==> src/rtl/bounce_counter_ctrl.sv <==
// -----------------------------------------------------------------------------
// bounce_counter_ctrl
// Sequencer for an external loadable up/down counter. It drives enable,
// direction and load so that the counter bounces between latched bounds
// lo..hi. Supports run, pause, single-step, stop and counts turnarounds.
//
// Optional feature macro: BOUNCE_DWELL_EN
//   defined   : the TURN state holds for DWELL cycles (turn still pulses once)
//   undefined : the TURN state lasts exactly one cycle and DWELL is unused
//
// Ports
//   clk          clock, rising edge
//   clr_n        asynchronous active-low reset
//   i_start      level: run from IDLE, or resume from PAUSE
//   i_stop       level: abort to IDLE
//   i_pause      level: freeze in PAUSE
//   i_step       1-cycle pulse: one count while paused
//   i_lo, i_hi   bounds, latched on a start from IDLE
//   i_cnt_val    current counter value from the datapath
//   o_cnt_en     counter counts on the next edge
//   o_cnt_up     1 = +1, 0 = -1 (meaningful while o_cnt_en = 1)
//   o_cnt_load   counter loads o_load_val on the next edge
//   o_load_val   latched lo
//   o_busy       controller is not IDLE
//   o_turn       1-cycle pulse on each direction reversal
//   o_turn_cnt   reversals since the last start from IDLE (wraps)
//   o_cfg_err    last start from IDLE saw lo >= hi
// -----------------------------------------------------------------------------
module bounce_counter_ctrl #(
   parameter int unsigned WIDTH = 3,
   parameter int unsigned DWELL = 2
) (
   input  logic             clk,
   input  logic             clr_n,
   input  logic             i_start,
   input  logic             i_stop,
   input  logic             i_pause,
   input  logic             i_step,
   input  logic [WIDTH-1:0] i_lo,
   input  logic [WIDTH-1:0] i_hi,
   input  logic [WIDTH-1:0] i_cnt_val,
   output logic             o_cnt_en,
   output logic             o_cnt_up,
   output logic             o_cnt_load,
   output logic [WIDTH-1:0] o_load_val,
   output logic             o_busy,
   output logic             o_turn,
   output logic [7:0]       o_turn_cnt,
   output logic             o_cfg_err
);

   // Two guard bits so that value-1 at zero stays negative in comparisons.
   localparam int unsigned XW = WIDTH + 2;
`ifdef BOUNCE_DWELL_EN
   localparam int unsigned TURN_CYC = DWELL;
`else
   localparam int unsigned TURN_CYC = 1;
`endif
   localparam int unsigned DW_W = (TURN_CYC > 1) ? $clog2(TURN_CYC) : 1;
   localparam logic signed [XW-1:0] ONE = XW'(1);

   if (DWELL < 1) begin : g_dwell_chk
      $error("bounce_counter_ctrl: DWELL must be >= 1");
   end

   typedef enum logic [2:0] {
      ST_IDLE,
      ST_LOAD,
      ST_UP,
      ST_DOWN,
      ST_TURN,
      ST_PAUSE
   } state_t;

   state_t            r_state;
   logic              r_dir;
   logic [WIDTH-1:0]  r_lo_q;
   logic [WIDTH-1:0]  r_hi_q;
   logic              r_cnt_en;
   logic              r_cnt_up;
   logic              r_cnt_load;
   logic              r_busy;
   logic              r_turn;
   logic [7:0]        r_turn_cnt;
   logic              r_cfg_err;
   logic [DW_W-1:0]   r_dwell;

   logic signed [XW-1:0] w_cur;
   logic signed [XW-1:0] w_nxt;
   logic                 w_at_bound;
   logic                 w_adv;

   // Value the counter will hold after this edge, given the command it is
   // executing now. Deciding on this look-ahead lets the registered enable
   // drop exactly in the cycle the counter reaches a bound.
   always_comb begin
      w_cur = $signed({2'b00, i_cnt_val});
      if (r_cnt_load) begin
         w_nxt = $signed({2'b00, r_lo_q});
      end else if (r_cnt_en) begin
         w_nxt = r_cnt_up ? (w_cur + ONE) : (w_cur - ONE);
      end else begin
         w_nxt = w_cur;
      end
      w_at_bound = r_dir ? (w_nxt >= $signed({2'b00, r_hi_q}))
                         : (w_nxt <= $signed({2'b00, r_lo_q}));
   end

   // States that move on to UP/DOWN (or into TURN when at the facing bound).
   always_comb begin
      w_adv = 1'b0;
      case (r_state)
         ST_LOAD:         w_adv = 1'b1;
         ST_UP, ST_DOWN:  w_adv = !i_pause;
         ST_TURN:         w_adv = !i_pause && (r_dwell == '0);
         ST_PAUSE:        w_adv = i_start && !i_pause;
         default:         w_adv = 1'b0;
      endcase
   end

   // Sequencer: state, direction, bounds and all registered outputs.
   always_ff @(posedge clk or negedge clr_n) begin
      if (!clr_n) begin
         r_state    <= ST_IDLE;
         r_dir      <= 1'b1;
         r_lo_q     <= '0;
         r_hi_q     <= '0;
         r_cnt_en   <= 1'b0;
         r_cnt_up   <= 1'b0;
         r_cnt_load <= 1'b0;
         r_busy     <= 1'b0;
         r_turn     <= 1'b0;
         r_turn_cnt <= '0;
         r_cfg_err  <= 1'b0;
         r_dwell    <= '0;
      end else begin
         r_cnt_en   <= 1'b0;
         r_cnt_up   <= 1'b0;
         r_cnt_load <= 1'b0;
         r_turn     <= 1'b0;

         if (i_stop) begin
            r_state <= ST_IDLE;
            r_busy  <= 1'b0;
            r_dwell <= '0;
         end else if (w_adv) begin
            r_busy <= 1'b1;
            if (w_at_bound) begin
               r_state    <= ST_TURN;
               r_dir      <= !r_dir;
               r_turn     <= 1'b1;
               r_turn_cnt <= r_turn_cnt + 8'd1;
               r_dwell    <= DW_W'(TURN_CYC - 1);
            end else begin
               r_state  <= r_dir ? ST_UP : ST_DOWN;
               r_cnt_en <= 1'b1;
               r_cnt_up <= r_dir;
            end
         end else begin
            case (r_state)
               ST_IDLE: begin
                  if (i_start && !i_pause) begin
                     if (i_lo < i_hi) begin
                        r_state    <= ST_LOAD;
                        r_busy     <= 1'b1;
                        r_dir      <= 1'b1;
                        r_lo_q     <= i_lo;
                        r_hi_q     <= i_hi;
                        r_turn_cnt <= '0;
                        r_cfg_err  <= 1'b0;
                        r_cnt_load <= 1'b1;
                     end else begin
                        r_cfg_err  <= 1'b1;
                     end
                  end
               end
               // Not advancing from UP/DOWN can only mean pause.
               ST_UP, ST_DOWN: begin
                  r_state <= ST_PAUSE;
               end
               ST_TURN: begin
                  if (i_pause) begin
                     r_state <= ST_PAUSE;
                     r_dwell <= '0;
                  end else begin
                     r_dwell <= r_dwell - DW_W'(1);
                  end
               end
               // Single step: count once, or reverse when already at the bound.
               ST_PAUSE: begin
                  if (i_step) begin
                     if (w_at_bound) begin
                        r_dir      <= !r_dir;
                        r_turn     <= 1'b1;
                        r_turn_cnt <= r_turn_cnt + 8'd1;
                     end else begin
                        r_cnt_en <= 1'b1;
                        r_cnt_up <= r_dir;
                     end
                  end
               end
               default: begin
                  r_state <= ST_IDLE;
                  r_busy  <= 1'b0;
               end
            endcase
         end
      end
   end

   assign o_cnt_en   = r_cnt_en;
   assign o_cnt_up   = r_cnt_up;
   assign o_cnt_load = r_cnt_load;
   assign o_load_val = r_lo_q;
   assign o_busy     = r_busy;
   assign o_turn     = r_turn;
   assign o_turn_cnt = r_turn_cnt;
   assign o_cfg_err  = r_cfg_err;

endmodule
==> config.mk <==
export PLATFORM = ihp-sg13g2
export DESIGN_NAME = bounce_counter_ctrl
export DESIGN_NICKNAME = d
export VERILOG_FILES = /design/src/rtl/bounce_counter_ctrl.sv
export SDC_FILE = /design/constraint.sdc
export NUM_CORES = 1
export LEC_CHECK = 0
export BUFFER_PORTS_ARGS = -buffer_cell sg13g2_buf_4
export CAP_MARGIN = 20
export CORE_ASPECT_RATIO = 1.25
export CORE_UTILIZATION = 50
export CTS_CLUSTER_DIAMETER = 100
export DETAILED_ROUTE_END_ITERATION = 8
export PLACE_DENSITY = 0.75
export SETUP_SLACK_MARGIN = 0.4
export SYNTH_ARGS = -nofsm -noshare
export SYNTH_HDL_FRONTEND = slang
export SYNTH_SLANG_ARGS = --single-unit
export TNS_END_PERCENT = 50
==> constraint.sdc <==
create_clock -name clk -period 1.7 [get_ports clk]
set_input_delay 0.425 -clock clk [delete_from_list [all_inputs] [get_ports clk]]
set_output_delay 0.425 -clock clk [all_outputs]
set_load 0.02 [all_outputs]
[After elaboration in Yosys (flattened, before gate mapping)]
Cells that the tools add are included.
Word-level totals
  output and inout port bits: 17
  register bits after elaboration: 25
  logic and storage cells: 105
Cells by class
  equal/unequal tests: 14
  bitwise operators: 3
  magnitude comparators: 3
  add/sub/neg operators: 4
  reduce and logical (&&, ||, !) cells: 15
  mux-type cells: 54
Operators by type and width (number)
  $mux 8: 5
  $mux 1: 35
  $mux 3: 6
  $pmux 8 s2: 1
  $mux 5: 3
  $ne 3x3->1 const B: 5
  $ne 4x4->1 const B: 3
  $pmux 3 s4: 1
  $reduce_and 5->1: 2
  $add 8x1->8 const B: 1
  $reduce_and 4->1: 2
  $eq 3x2->1 const B: 2
  $eq 3x3->1 const B: 2
  $reduce_bool 3->1: 2
  $ge 5x4->1: 1
  $le 5x4->1: 1
  $add 3x1->4 const B: 1
  $pmux 1 s2: 2
  $pmux 1 s4: 1
  $reduce_or 4->1: 1
  $sub 3x1->4 const B: 1
  $eq 3x1->1 const B: 1
  $logic_not 3->1: 1
  $lt 3x3->1: 1
  other kinds (8): 12

[Longest topological paths before layout]
Gate-level depths: netlist (run 1).
  word-level depth: 11
  depth in mapped cells: 10
  gate-level depth less buffers: 8

[Least setup slack after synthesis (run 1)]
OpenSTA, ideal clock, no wires.
  path type: input to register
  start point: input i_cnt_val[0]
  end point: register r_state[1]
  path buffers: 3
  setup time: 120 ps
  stages on the path: 10
  setup slack: -35 ps
  data arrival time: 1616 ps
  path through: buf_8 -> or2_2 -> o21ai_1 -> mux2_2 -> nor4_1 -> or4_1 -> buf_4 -> buf_8 -> and3_1 -> nor2b_1
On the way
  word-level cells in the longest chain between the ends: 9
RTL lines
  start, declared: RTL line 41  | input logic [WIDTH-1:0] i_cnt_val,
  $sub 3x1->4 / $add 3x1->4 (equally long branches): RTL line 101  | w_nxt = r_cnt_up ? (w_cur + ONE) : (w_cur - ONE);
  $mux 5: RTL line 101
  $mux 5 (*): RTL line 100  | end else if (r_cnt_en) begin
  $mux 5 (*): RTL line 98  | if (r_cnt_load) begin
  $le 5x4->1 / $ge 5x4->1 (equally long branches): RTL line 106, 105
  $mux 1 (*): RTL line 105  | w_at_bound = r_dir ? (w_nxt >= $signed({2'b00, r_hi_q}))
  $mux 3 (*): RTL line 148  | if (w_at_bound) begin
  $mux 3 (*): RTL line 146  | end else if (w_adv) begin
  $mux 3 (*): RTL line 142  | if (i_stop) begin
  end signal, assigned: RTL line 155  | r_state <= r_dir ? ST_UP : ST_DOWN;
  end, declared: RTL line 75  | state_t r_state;
Every way passes the cells marked *; elsewhere a longest branch is shown, timed or not.
A chain may end at the register's enable or synchronous reset.

[Worst setup path in the final report (run 1)]
  start point: input i_cnt_val[1]
  end point: register r_turn_cnt[6] (netlist: o_turn_cnt[6])
On the way
  word-level cells in the longest chain between the ends: 10
RTL lines
  $sub 3x1->4 / $add 3x1->4 (equally long branches): RTL line 101
  $mux 5: RTL line 101
  $mux 5 (*): RTL line 100
  $mux 5 (*): RTL line 98
  $le 5x4->1 / $ge 5x4->1 (equally long branches): RTL line 106, 105
  $mux 1 (*): RTL line 105
  $mux 8 (*)
  $mux 8
  $pmux 8 s2
  $mux 8 (*)
  end signal, assigned: RTL line 152  | r_turn_cnt <= r_turn_cnt + 8'd1;
  end signal, assigned: RTL line 195  | r_turn_cnt <= r_turn_cnt + 8'd1;
  end, declared: RTL line 84  | logic [7:0] r_turn_cnt;
Every way passes the cells marked *; elsewhere a longest branch is shown, timed or not. The select of a mux whose other input is x is not followed.

==> run metrics, run 1 <==
run status=finished clean; post-route antenna net violation count=0; CTS tree=done; number of nets in the final layout=312; overall routing resource usage=0.06345; switching power share of the total=0.3307; Detailed Route WL=6.256 mm; Initial Util=0.5281; total power consumption of the routed design=2706 uW; clock network latency to the later pin of the worst-skew pair=190 ps; Leakage=0.1606 uW; CTS buffer count=5; Data required, critical path=1780 ps; actual transition at the worst max-transition pin=239.7 ps; die outline width=108.0 um; routed via count divided by cell count=5.963; vias in the first global route=1675; worst min-delay path category=flop to flop; cell area after synthesis=3328 um^2; Final Non-Filler Cells=298; Longest Clk Path Bufs=2; largest family of logic cells by synthesized area=simple AND/OR/NAND/NOR gates; kind of critical path=input port to flop; Worst Setup Slack, final=120.7 ps; Synth Net Count=249; overall die height=126.2 um; worst voltage drop across the vdd grid=4.399 mV; fraction of the cycle the final worst path needs=0.9290; post-layout minimum cycle time=1579 ps; achievable clock frequency=633.2 MHz; number of antenna violations at the first check in global routing=0; Layout fillers=334; fraction of power consumed by combinational cells=0.460; total of flip-flops plus latches after synthesis=25; register cell area after layout=1230 um^2; number of iterations in the first detailed-routing pass=4; final slew viol count=0; Netlist cell types=31; setup repair after global routing missed its margin=true; number of max-cap violations=0; number of input and output port buffers inserted=31; tap cell count=0; share of post-route cells with drive strength above 1=0.2181; multiplexer share of the synthesized area=0.05507; Wirelength per Cell=20.99 um; area share of and/or/nand/nor cells after synthesis=0.2721; maximum fanout encountered on the critical timing path=8; Die Footprint=13630 um^2; final hold viol count=0; Slew Limit Headroom=0.9044; most frequent cells in the layout=sg13g2_buf_4 (38), sg13g2_o21ai_1 (30), sg13g2_buf_1 (26), sg13g2_dfrbpq_1 (22), sg13g2_inv_1 (21); drt initial violations=125; detailed-route via count=1777; Congestion Overflow GR=0; post-place setup slack=-73.82 ps; top-level port count=32; Critical Path Sink Type=flop; clock-pin slew on the worst setup and hold paths=50 ps; placed inst area=3848 um^2; level count of the clock H-tree=2; clock tree sinks=25; sequential area share after synthesis=0.3681; diode count=0; area used by multi-input combinational logic=1847 um^2; total number of placement rows=23; compound-gate portion of the synthesized area=0.2001; xor/xnor cell area share of the yosys netlist=0.01309; placer congestion estimate=0.4734; first-pass GRT wire length=9.900 mm; maximum number of pins on one net before global-route repair=9; ratio of total power to cell area=655.9 nW/um^2; cell chosen for the clock root=sg13g2_buf_4; # DRC=0; Cell Count Post-Placement=283; HPWL after DPL=4.996 mm; data arrival time of the worst path=1660 ps; internal power of the cells=1811 uW; average footprint of a synthesized cell=14.22 um^2; NetSw=895.1 uW; launching element type of the critical path=input port; final instance area=4126 um^2; Mapped Cells=234; clock network fraction of total power=0.089; max-fanout violation count=0; yosys synthesis warning count=1; setup violators final=0; setup skew after layout=2.420 ps; commonest non-fill, non-tap cell in the layout=sg13g2_buf_4; Synth-to-Final Area Change=23.99%; placeable core region=6301 um^2; Seq pwr share=0.451
## path summary, 6_finish.rpt
path / slack, ps / end / startpoint / depth (start not counted)
setup / recovery: 120 / o_turn_cnt[6] / i_cnt_val[1] / 10
hold / removal: 300 / r_dwell / r_dwell / 2
setup reg to reg: 160 / o_turn_cnt[6] / o_cnt_en / 9
hold reg to reg: 300 / r_dwell / r_dwell / 2
max in group asynchronous: 990 / r_state[0] / clr_n / 2
min in group asynchronous: 420 / o_turn_cnt[4] / clr_n / 1
## power groups by stage
stage	combinational (uW)	sequential (uW)	clock [uW]
global placement	1090	1230	0
global route	1370	1250	272
floorplan	838	1250	0
CTS	1120	1230	248
finish	1250	1220	241
detailed placement	1110	1240	0
## kinds of logic after synthesis
logic type	after synthesis
simple gates	99
compound gates	65
buf+inv	32
flops	25
mux	10
xor+xnor	3
## flip-flops by register name, summed over array words and instances, names as in the netlist
name        count
o_turn_cnt      8
o_cfg_err       1
r_hi_q          3
r_dwell         1
o_turn          1
r_dir           1
o_cnt_load      1
o_busy          1
o_load_val      3
o_cnt_en        1
r_state         3
o_cnt_up        1
## timing repair
action,CTS,global route
pin swaps,2,10
setup buffers,0,7
setup endpoints to repair,21,22
gates resized for setup,4,15
hold buffers,0,0
## per-layer routing
layer / track usage / wire [um] / up-vias
Metal5: 0 / 7 / -
Metal3: 0.08541 / 2270 / 69
Metal2: 0.1752 / 3615 / 747
Metal4: 0.002414 / 362 / 3
Metal1: - / - / 958
## final cells by class
class,instances,area share
clock buffers,5,0.01759
clock inverters,3,0.003958
inverters,18,0.02375
multi-input cells,177,0.4477
flip-flops and latches,25,0.2982
repair buffers,70,0.2089
## stage by stage
| step | TNS (ps) | util | hold WS, ps |
|---|---|---|---|
| floorplan | 0 | - | 256.0 |
| global placement | -316.9 | 0.6107 | 287.8 |
| detailed placement | -434.3 | 0.6107 | 287.4 |
| CTS | 0 | 0.6265 | 300.7 |
| global route | 0 | 0.6548 | 316.9 |
| finish | 0 | 0.6548 | 300.7 |
## worst max-delay path: stages
cell	delay, ps
sg13g2_buf_4	70
sg13g2_buf_2	90
sg13g2_nand4_1	120
sg13g2_o21ai_1	100
sg13g2_mux2_2	170
sg13g2_o21ai_1	60
sg13g2_or4_1	260
sg13g2_buf_8	120
sg13g2_a21oi_2	70
sg13g2_mux2_1	170
## synth_stat cells
master,number,area (um^2)
sg13g2_xor2_1,2,29.03
sg13g2_mux2_1,9,163.3
sg13g2_buf_2,1,9.072
sg13g2_buf_4,3,43.55
sg13g2_a221oi_1,6,87.09
sg13g2_mux2_2,1,19.96
sg13g2_or4_1,3,43.55
sg13g2_and4_1,1,14.52
sg13g2_or2_1,7,63.50
sg13g2_or2_2,1,10.89
sg13g2_and2_1,11,99.79
sg13g2_o21ai_1,30,272.2
sg13g2_xnor2_1,1,14.52
sg13g2_nor4_1,3,32.66
sg13g2_nand3_1,7,63.50
sg13g2_and3_1,3,38.10
sg13g2_nor2b_1,10,90.72
sg13g2_buf_8,5,117.9
sg13g2_nand4_1,3,32.66
sg13g2_nor3_1,4,36.29
sg13g2_nand3b_1,5,63.50
sg13g2_inv_1,18,97.98
sg13g2_a21oi_1,17,154.2
sg13g2_a21oi_2,4,58.06
sg13g2_a22oi_1,4,43.39
sg13g2_a21o_1,4,50.80
sg13g2_nand2_1,15,108.9
sg13g2_buf_1,5,36.29
sg13g2_nand2b_1,10,90.72
sg13g2_dfrbpq_1,25,1225
sg13g2_nor2_1,16,116.1
Power figures use the tool's default switching activity.
==> inputs of run 2 (changes only) <==
--- a/config.mk
+++ b/config.mk
@@ -12,7 +12,7 @@
 export CTS_CLUSTER_DIAMETER = 100
 export DETAILED_ROUTE_END_ITERATION = 8
 export PLACE_DENSITY = 0.75
-export SETUP_SLACK_MARGIN = 0.4
+export SETUP_SLACK_MARGIN = 0.05
 export SYNTH_ARGS = -nofsm -noshare
 export SYNTH_HDL_FRONTEND = slang
 export SYNTH_SLANG_ARGS = --single-unit
==> run 2 against run 1 <==
  * Core utilization grew 0.29 points
  * Clock skew grew 2.4 ps
  * Clock-buffer cell count is the same
  * Flip-flop and latch count is the same
  * Power grew 1.6%
  * Sequential share of layout area shrank 0.17 points
  * Via count grew 1.9%
  * Wire length grew 3.8%
  * Critical path depth grew 1
  * Cell area grew 0.44%
  * Critical path type unchanged
  * Largest power group unchanged
==> run metrics, run 2 (synthesis gave the netlist of run 1 again) <==
tap cell count=0 (unchanged); # DRC=0 (unchanged); setup violators final=0 (unchanged); Congestion Overflow GR=0 (unchanged); ratio of total power to cell area=663.2 nW/um^2 (+1.1%); max-fanout violation count=0 (unchanged); top-level port count=32 (unchanged); final slew viol count=0 (unchanged); routed via count divided by cell count=6.136 (+2.9%); die outline width=108.0 um (unchanged); Critical Path Max Stage Delay=280 ps (+20 ps); Cell Count Post-Placement=281 (-0.71%); critical register-to-register path endpoint=o_turn_cnt[7]; drt initial violations=142 (+14%); hold slack final=290.1 ps (-10.54 ps); clock-pin slew on the worst setup and hold paths=50 ps (about the same); Leakage=0.1586 uW (-1.2%); Die Footprint=13630 um^2 (unchanged); launching element type of the critical path=input port; final hold viol count=0 (unchanged); cts hold-fix bufs=0 (unchanged); post-layout minimum cycle time=1628 ps (+48.29 ps); cell chosen for the clock root=sg13g2_buf_4; total power consumption of the routed design=2748 uW (+1.6%); Total Negative Setup Slacks=0 ps (unchanged); actual transition at the worst max-transition pin=235.2 ps (-4.519 ps); overall die height=126.2 um (unchanged); worst voltage drop across the vdd grid=10.76 mV (+140%); Hold Path Stages=2 (unchanged); setup repair after global routing missed its margin=true; number of max-cap violations=0 (unchanged); Register-to-Register Path Depth=8 (-1); first-pass GRT wire length=10.50 mm (+6.1%); placer congestion estimate=0.4590 (-3.0%); vias in the first global route=1756 (+4.8%); Initial Util=0.5281 (unchanged); Data required, critical path=1780 ps (about the same); ordered cell list for the critical path=buf_16 -> buf_8 -> xor2_1 -> or4_1 -> nand3_1 -> buf_2 -> o21ai_1 -> or4_1 -> buf_8 -> a21oi_2 -> mux2_1; placeable core region=6301 um^2 (unchanged); kind of critical path=input port to flop; setup slack, reg-to-reg=120 ps (-40 ps); Synth-to-Final Area Change=24.54%; clock network latency to the later pin of the worst-skew pair=200 ps (about the same); run status=finished clean; data arrival time of the worst path=1710 ps (+50 ps); fraction of the cycle the final worst path needs=0.9574 (+0.02840); number of antenna violations at the first check in global routing=0 (unchanged); number of input and output port buffers inserted=31 (unchanged); clock tree sinks=25 (unchanged); HP Start=r_dwell; setup skew after layout=4.860 ps (+2.441 ps); worst-path cell with the longest stage delay=sg13g2_or4_1; share of post-route cells with drive strength above 1=0.2237 (+0.005608); CTS tree=done; area used by multi-input combinational logic=1836 um^2 (-0.59%); Slew Limit Headroom=0.9062 (+0.001802); final cell utilization of the core=0.6576 (+0.002880); total number of placement rows=23 (unchanged); Longest Clk Path Bufs=2 (unchanged); most frequent cells in the layout=sg13g2_buf_4 (36), sg13g2_o21ai_1 (30), sg13g2_dfrbpq_1 (23), sg13g2_inv_1 (21), sg13g2_buf_1 (20); commonest non-fill, non-tap cell in the layout=sg13g2_buf_4; maximum number of pins on one net before global-route repair=9 (unchanged); number of iterations in the first detailed-routing pass=4 (unchanged); Final Non-Filler Cells=295 (-1.0%); Critical Path Sink Type=flop; level count of the clock H-tree=2 (unchanged); max FFs per register=8 (unchanged); Wirelength per Cell=22.02 um (+4.9%); detailed-route via count=1810 (+1.9%); worst min-delay path category=flop to flop; Detailed Route WL=6.495 mm (+3.8%); register cell area after layout=1228 um^2 (-0.15%); HPWL after DPL=4.989 mm (-0.13%); sink of the worst hold path=r_dwell; overall routing resource usage=0.06823 (+0.004774); Layout fillers=339 (+1.5%); number of nets in the final layout=309 (-0.96%); maximum fanout encountered on the critical timing path=8 (unchanged); achievable clock frequency=614.4 MHz (-3.0%); diode count=0 (unchanged); post-route antenna net violation count=0 (unchanged); origin of the critical flop-to-flop path=o_cnt_up; CTS buffer count=5 (unchanged)
-- run 2: cell count changes in the layout (fill, tap and decap cells not counted), sizes merged --
cell | before | now
buf | 75 | 72
-- run 2: critical path: cells and delay by family --
kind | cells | cell delay, ps
simple gates | 3 | 520
buf+inv | 4 | 340
mux | 1 | 170
compound gates | 2 | 160
xor+xnor | 1 | 90
-- run 2: worst max path at each step --
stage / from / end / cells past startpoint
finish: i_cnt_val[0] / o_turn_cnt[7] / 11
global route: i_cnt_val[0] / o_turn_cnt[7] / 11
CTS: o_cnt_en / o_turn_cnt[2] / 9
detailed placement: i_cnt_val[1] / o_turn_cnt[2] / 10
global placement: i_cnt_val[0] / r_state[1] / 10
floorplan: i_cnt_val[0] / o_turn_cnt[7] / 10
-- run 2: repair_timing --
item	in CTS	in global routing
setup endpoints to repair	0	13
gates resized for setup	0	21
setup buffers	0	6
-- run 2: layer usage --
layer   global-route usage  wire length, um  vias up
Metal5                   0               21        -
Metal4            0.007931              342        3
Metal3             0.09038             2378       59
Metal2              0.1848             3752      794
Metal1                   -                -      954
-- run 2: per-stage QoR --
stage | instance area (um^2) | worst slack [ps]
4_1_cts | 3966 | 78.81
2_1_floorplan | 3391 | 33.65
3_3_place_gp | 3877 | -65.64
6_report | 4144 | 72.40
5_1_grt | 4144 | 22.98
3_5_place_dp | 3877 | -94.97
-- run 2: report_power, final --
part	total, uW	switching, uW	internal (uW)
clock	246	132	114
sequential	1220	145	1070
combinational	1280	644	640
-- run 2: cell type report --
type                       count  area share
clock buffer                   5     0.01751
clock inverter                 3    0.003940
inverter                      18     0.02364
multi-input combinational    177      0.4431
sequential                    25      0.2964
timing repair buffer          67      0.2154
==> inputs of run 3 (changes only) <==
==> constraint.sdc (replaced) <==
create_clock -name clk -period 1.35 [get_ports clk]
set_input_delay 0.3375 -clock clk [delete_from_list [all_inputs] [get_ports clk]]
set_output_delay 0.3375 -clock clk [all_outputs]
set_load 0.02 [all_outputs]
==> run 3 against run 2 <==
  * The run now ends with negative setup slack unresolved
  * Sequential share of layout area decreased by 2.5 points
  * Hold slack lost 11 ps
  * Clock power rose by 24%
  * Flip-flop and latch count unchanged
  * Core utilization increased by 6.1 points
  * Power is 32% higher
  * Via count up 12%
  * Cell area grew 9.3%
  * Wire length rose by 14%
  * Critical path type is now flop to flop
  * Largest power group unchanged
  * Highest routed layer is now Metal4
==> run metrics, run 3 (synthesis gave the netlist of run 1 again) <==
run status=finished with violations; violations in the final reports=negative setup slack; setup slack, reg-to-reg=-230 ps (-350 ps); fraction of the cycle the final worst path needs=1.174; kind of critical path=flop to flop; number of iterations in the first detailed-routing pass=4 (unchanged); Leakage=0.1362 uW (-14%); Total Negative Setup Slacks=-2792 ps (-2792 ps); HP Start=i_stop; Top cell by count, worst path=sg13g2_buf_8; Register-to-Register Path Depth=10 (+2); final instance area=4531 um^2 (+9.3%); Longest Clk Path Bufs=2 (unchanged); ordered cell list for the critical path=buf_8 -> xnor2_1 -> buf_1 -> a221oi_1 -> or2_1 -> o21ai_1 -> or4_1 -> buf_8 -> a21oi_2 -> mux2_1; Layout fillers=333 (-1.8%); top-level port count=32 (unchanged); worst min-delay path category=input port to flop; Critical Path Sink Type=flop; launching element type of the critical path=flop; placeable core region=6301 um^2 (unchanged); origin of the critical flop-to-flop path=o_cnt_en; setup violators final=16 (+16); vias in the first global route=1920 (+9.3%); Congestion Overflow GR=0 (unchanged); drt initial violations=153 (+7.7%); number of nets in the final layout=359 (+16%); Detailed Route WL=7.436 mm (+14%); number of antenna violations at the first check in global routing=0 (unchanged); Final Non-Filler Cells=345 (+17%); Die Footprint=13630 um^2 (unchanged); actual transition at the worst max-transition pin=216.6 ps (-18.57 ps); critical register-to-register path endpoint=o_turn_cnt[7]; number of max-cap violations=0 (unchanged); post-route antenna net violation count=0 (unchanged); # DRC=0 (unchanged); final hold viol count=0 (unchanged); Wirelength per Cell=21.55 um (-2.1%); die outline width=108.0 um (unchanged); post-layout minimum cycle time=1585 ps; Data required, critical path=1430 ps (-350 ps); CTS buffer count=5 (unchanged); detailed-route via count=2033 (+12%); setup repair after global routing missed its margin=true; routed via count divided by cell count=5.893 (-4.0%); diode count=0 (unchanged); Slew Limit Headroom=0.9136 (+0.007408); CTS tree=done; achievable clock frequency=631.1 MHz; level count of the clock H-tree=2 (unchanged); clock tree sinks=25 (unchanged); Critical Path Max Stage Delay=260 ps (-20 ps); total number of placement rows=23 (unchanged); max FFs per register=8 (unchanged); placed inst area=4228 um^2 (+9.0%); maximum number of pins on one net before global-route repair=9 (unchanged); most frequent cells in the layout=sg13g2_buf_1 (69), sg13g2_buf_4 (39), sg13g2_o21ai_1 (30), sg13g2_dfrbpq_1 (23), sg13g2_inv_1 (20); Hold Path Stages=2 (unchanged); data arrival time of the worst path=1660 ps (-50 ps); HPWL after DPL=5.705 mm (+14%); overall routing resource usage=0.07793 (+0.009703); sink of the worst hold path=o_busy; placer congestion estimate=0.4749 (+3.5%); first-pass GRT wire length=11.94 mm (+14%); number of input and output port buffers inserted=31 (unchanged); maximum fanout encountered on the critical timing path=8 (unchanged); clock network latency to the later pin of the worst-skew pair=190 ps (about the same); clock-pin slew on the worst setup and hold paths=50 ps (about the same); cell chosen for the clock root=sg13g2_buf_4; Worst Setup Slack, final=-234.6 ps (-307.0 ps); overall die height=126.2 um (unchanged); worst-path cell with the longest stage delay=sg13g2_or4_1; Synth-to-Final Area Change=36.15%; commonest non-fill, non-tap cell in the layout=sg13g2_buf_1; share of post-route cells with drive strength above 1=0.2145 (-0.009236); Initial Util=0.5281 (unchanged); ratio of total power to cell area=802.3 nW/um^2 (+21%); max-fanout violation count=0 (unchanged); worst voltage drop across the vdd grid=6.632 mV (-38%); setup skew after layout=4.774 ps (-0.08634 ps); final slew viol count=0 (unchanged); Cell Count Post-Placement=327 (+16%); tap cell count=0 (unchanged)
[run 3: cell count changes in the layout (fill, tap and decap cells not counted), moves of 3 or more]
cell / before / now
sg13g2_buf_1: 20 / 69
sg13g2_buf_4: 36 / 39
sg13g2_nor2b_1: 10 / 7
sg13g2_nor2b_2: 0 / 3
[run 3: timing repair]
item / 4_1_cts / 5_1_grt
cloned: 0 / 0
pin swaps: 15 / 6
setup buffers: 8 / 2
endpoints found under the setup margin: 16 / 22
hold buffers: 0 / 0
gates resized for setup: 16 / 7
hold endpoints to repair: 0 / 0
[run 3: worst max-delay path by stage]
stage	depth (start not counted)	slack, ps	startpoint	end
global route	10	-300	o_cnt_en	o_turn_cnt[7]
global placement	10	-340	i_cnt_val[0]	r_state[1]
CTS	9	-140	o_cnt_en	o_turn_cnt[7]
finish	10	-230	o_cnt_en	o_turn_cnt[7]
detailed placement	10	-400	i_cnt_val[0]	r_state[1]
floorplan	10	-230	i_cnt_val[0]	o_turn_cnt[7]
[run 3: layout make-up]
cell class / instances / area (um^2) / area share
flip-flops and latches: 25 / 1228 / 0.2711
clock inverters: 3 / 16.33 / 0.003604
multi-input cells: 177 / 1869 / 0.4125
inverters: 18 / 99.79 / 0.02203
repair buffers: 117 / 1245 / 0.2747
clock buffers: 5 / 72.58 / 0.01602
[run 3: layer usage]
metal	track usage	vias to the layer above	part of all wire	wire (um)
Metal4	0.003793	0	0.083	614
Metal5	0	-	0	0
Metal3	0.09121	108	0.33	2436
Metal2	0.2314	870	0.59	4385
Metal1	-	1055	-	-
[run 3: through the flow]
stage	worst slack, ps	utilization	power (uW)	hold WS, ps
finish	-234.6	0.7190	3635	279.4
global route	-300.6	0.7190	3871	271.9
CTS	-135.7	0.7109	3554	275.8
detailed placement	-398.6	0.6709	3116	287.9
global placement	-335.3	0.6709	3068	283.2
floorplan	-228.9	-	2629	256.0
[run 3: critical path, delay by kind of cell, from the launching register on]
kind / cells / cell delay, ps
mux: 1 / 170
flops: 1 / 210
buf+inv: 3 / 300
compound gates: 3 / 280
xor+xnor: 1 / 130
simple gates: 2 / 370
[run 3: power by group]
part           internal, uW  switching, uW
Sequential             1350            196
Combinational           880            900
Clock                   144            161
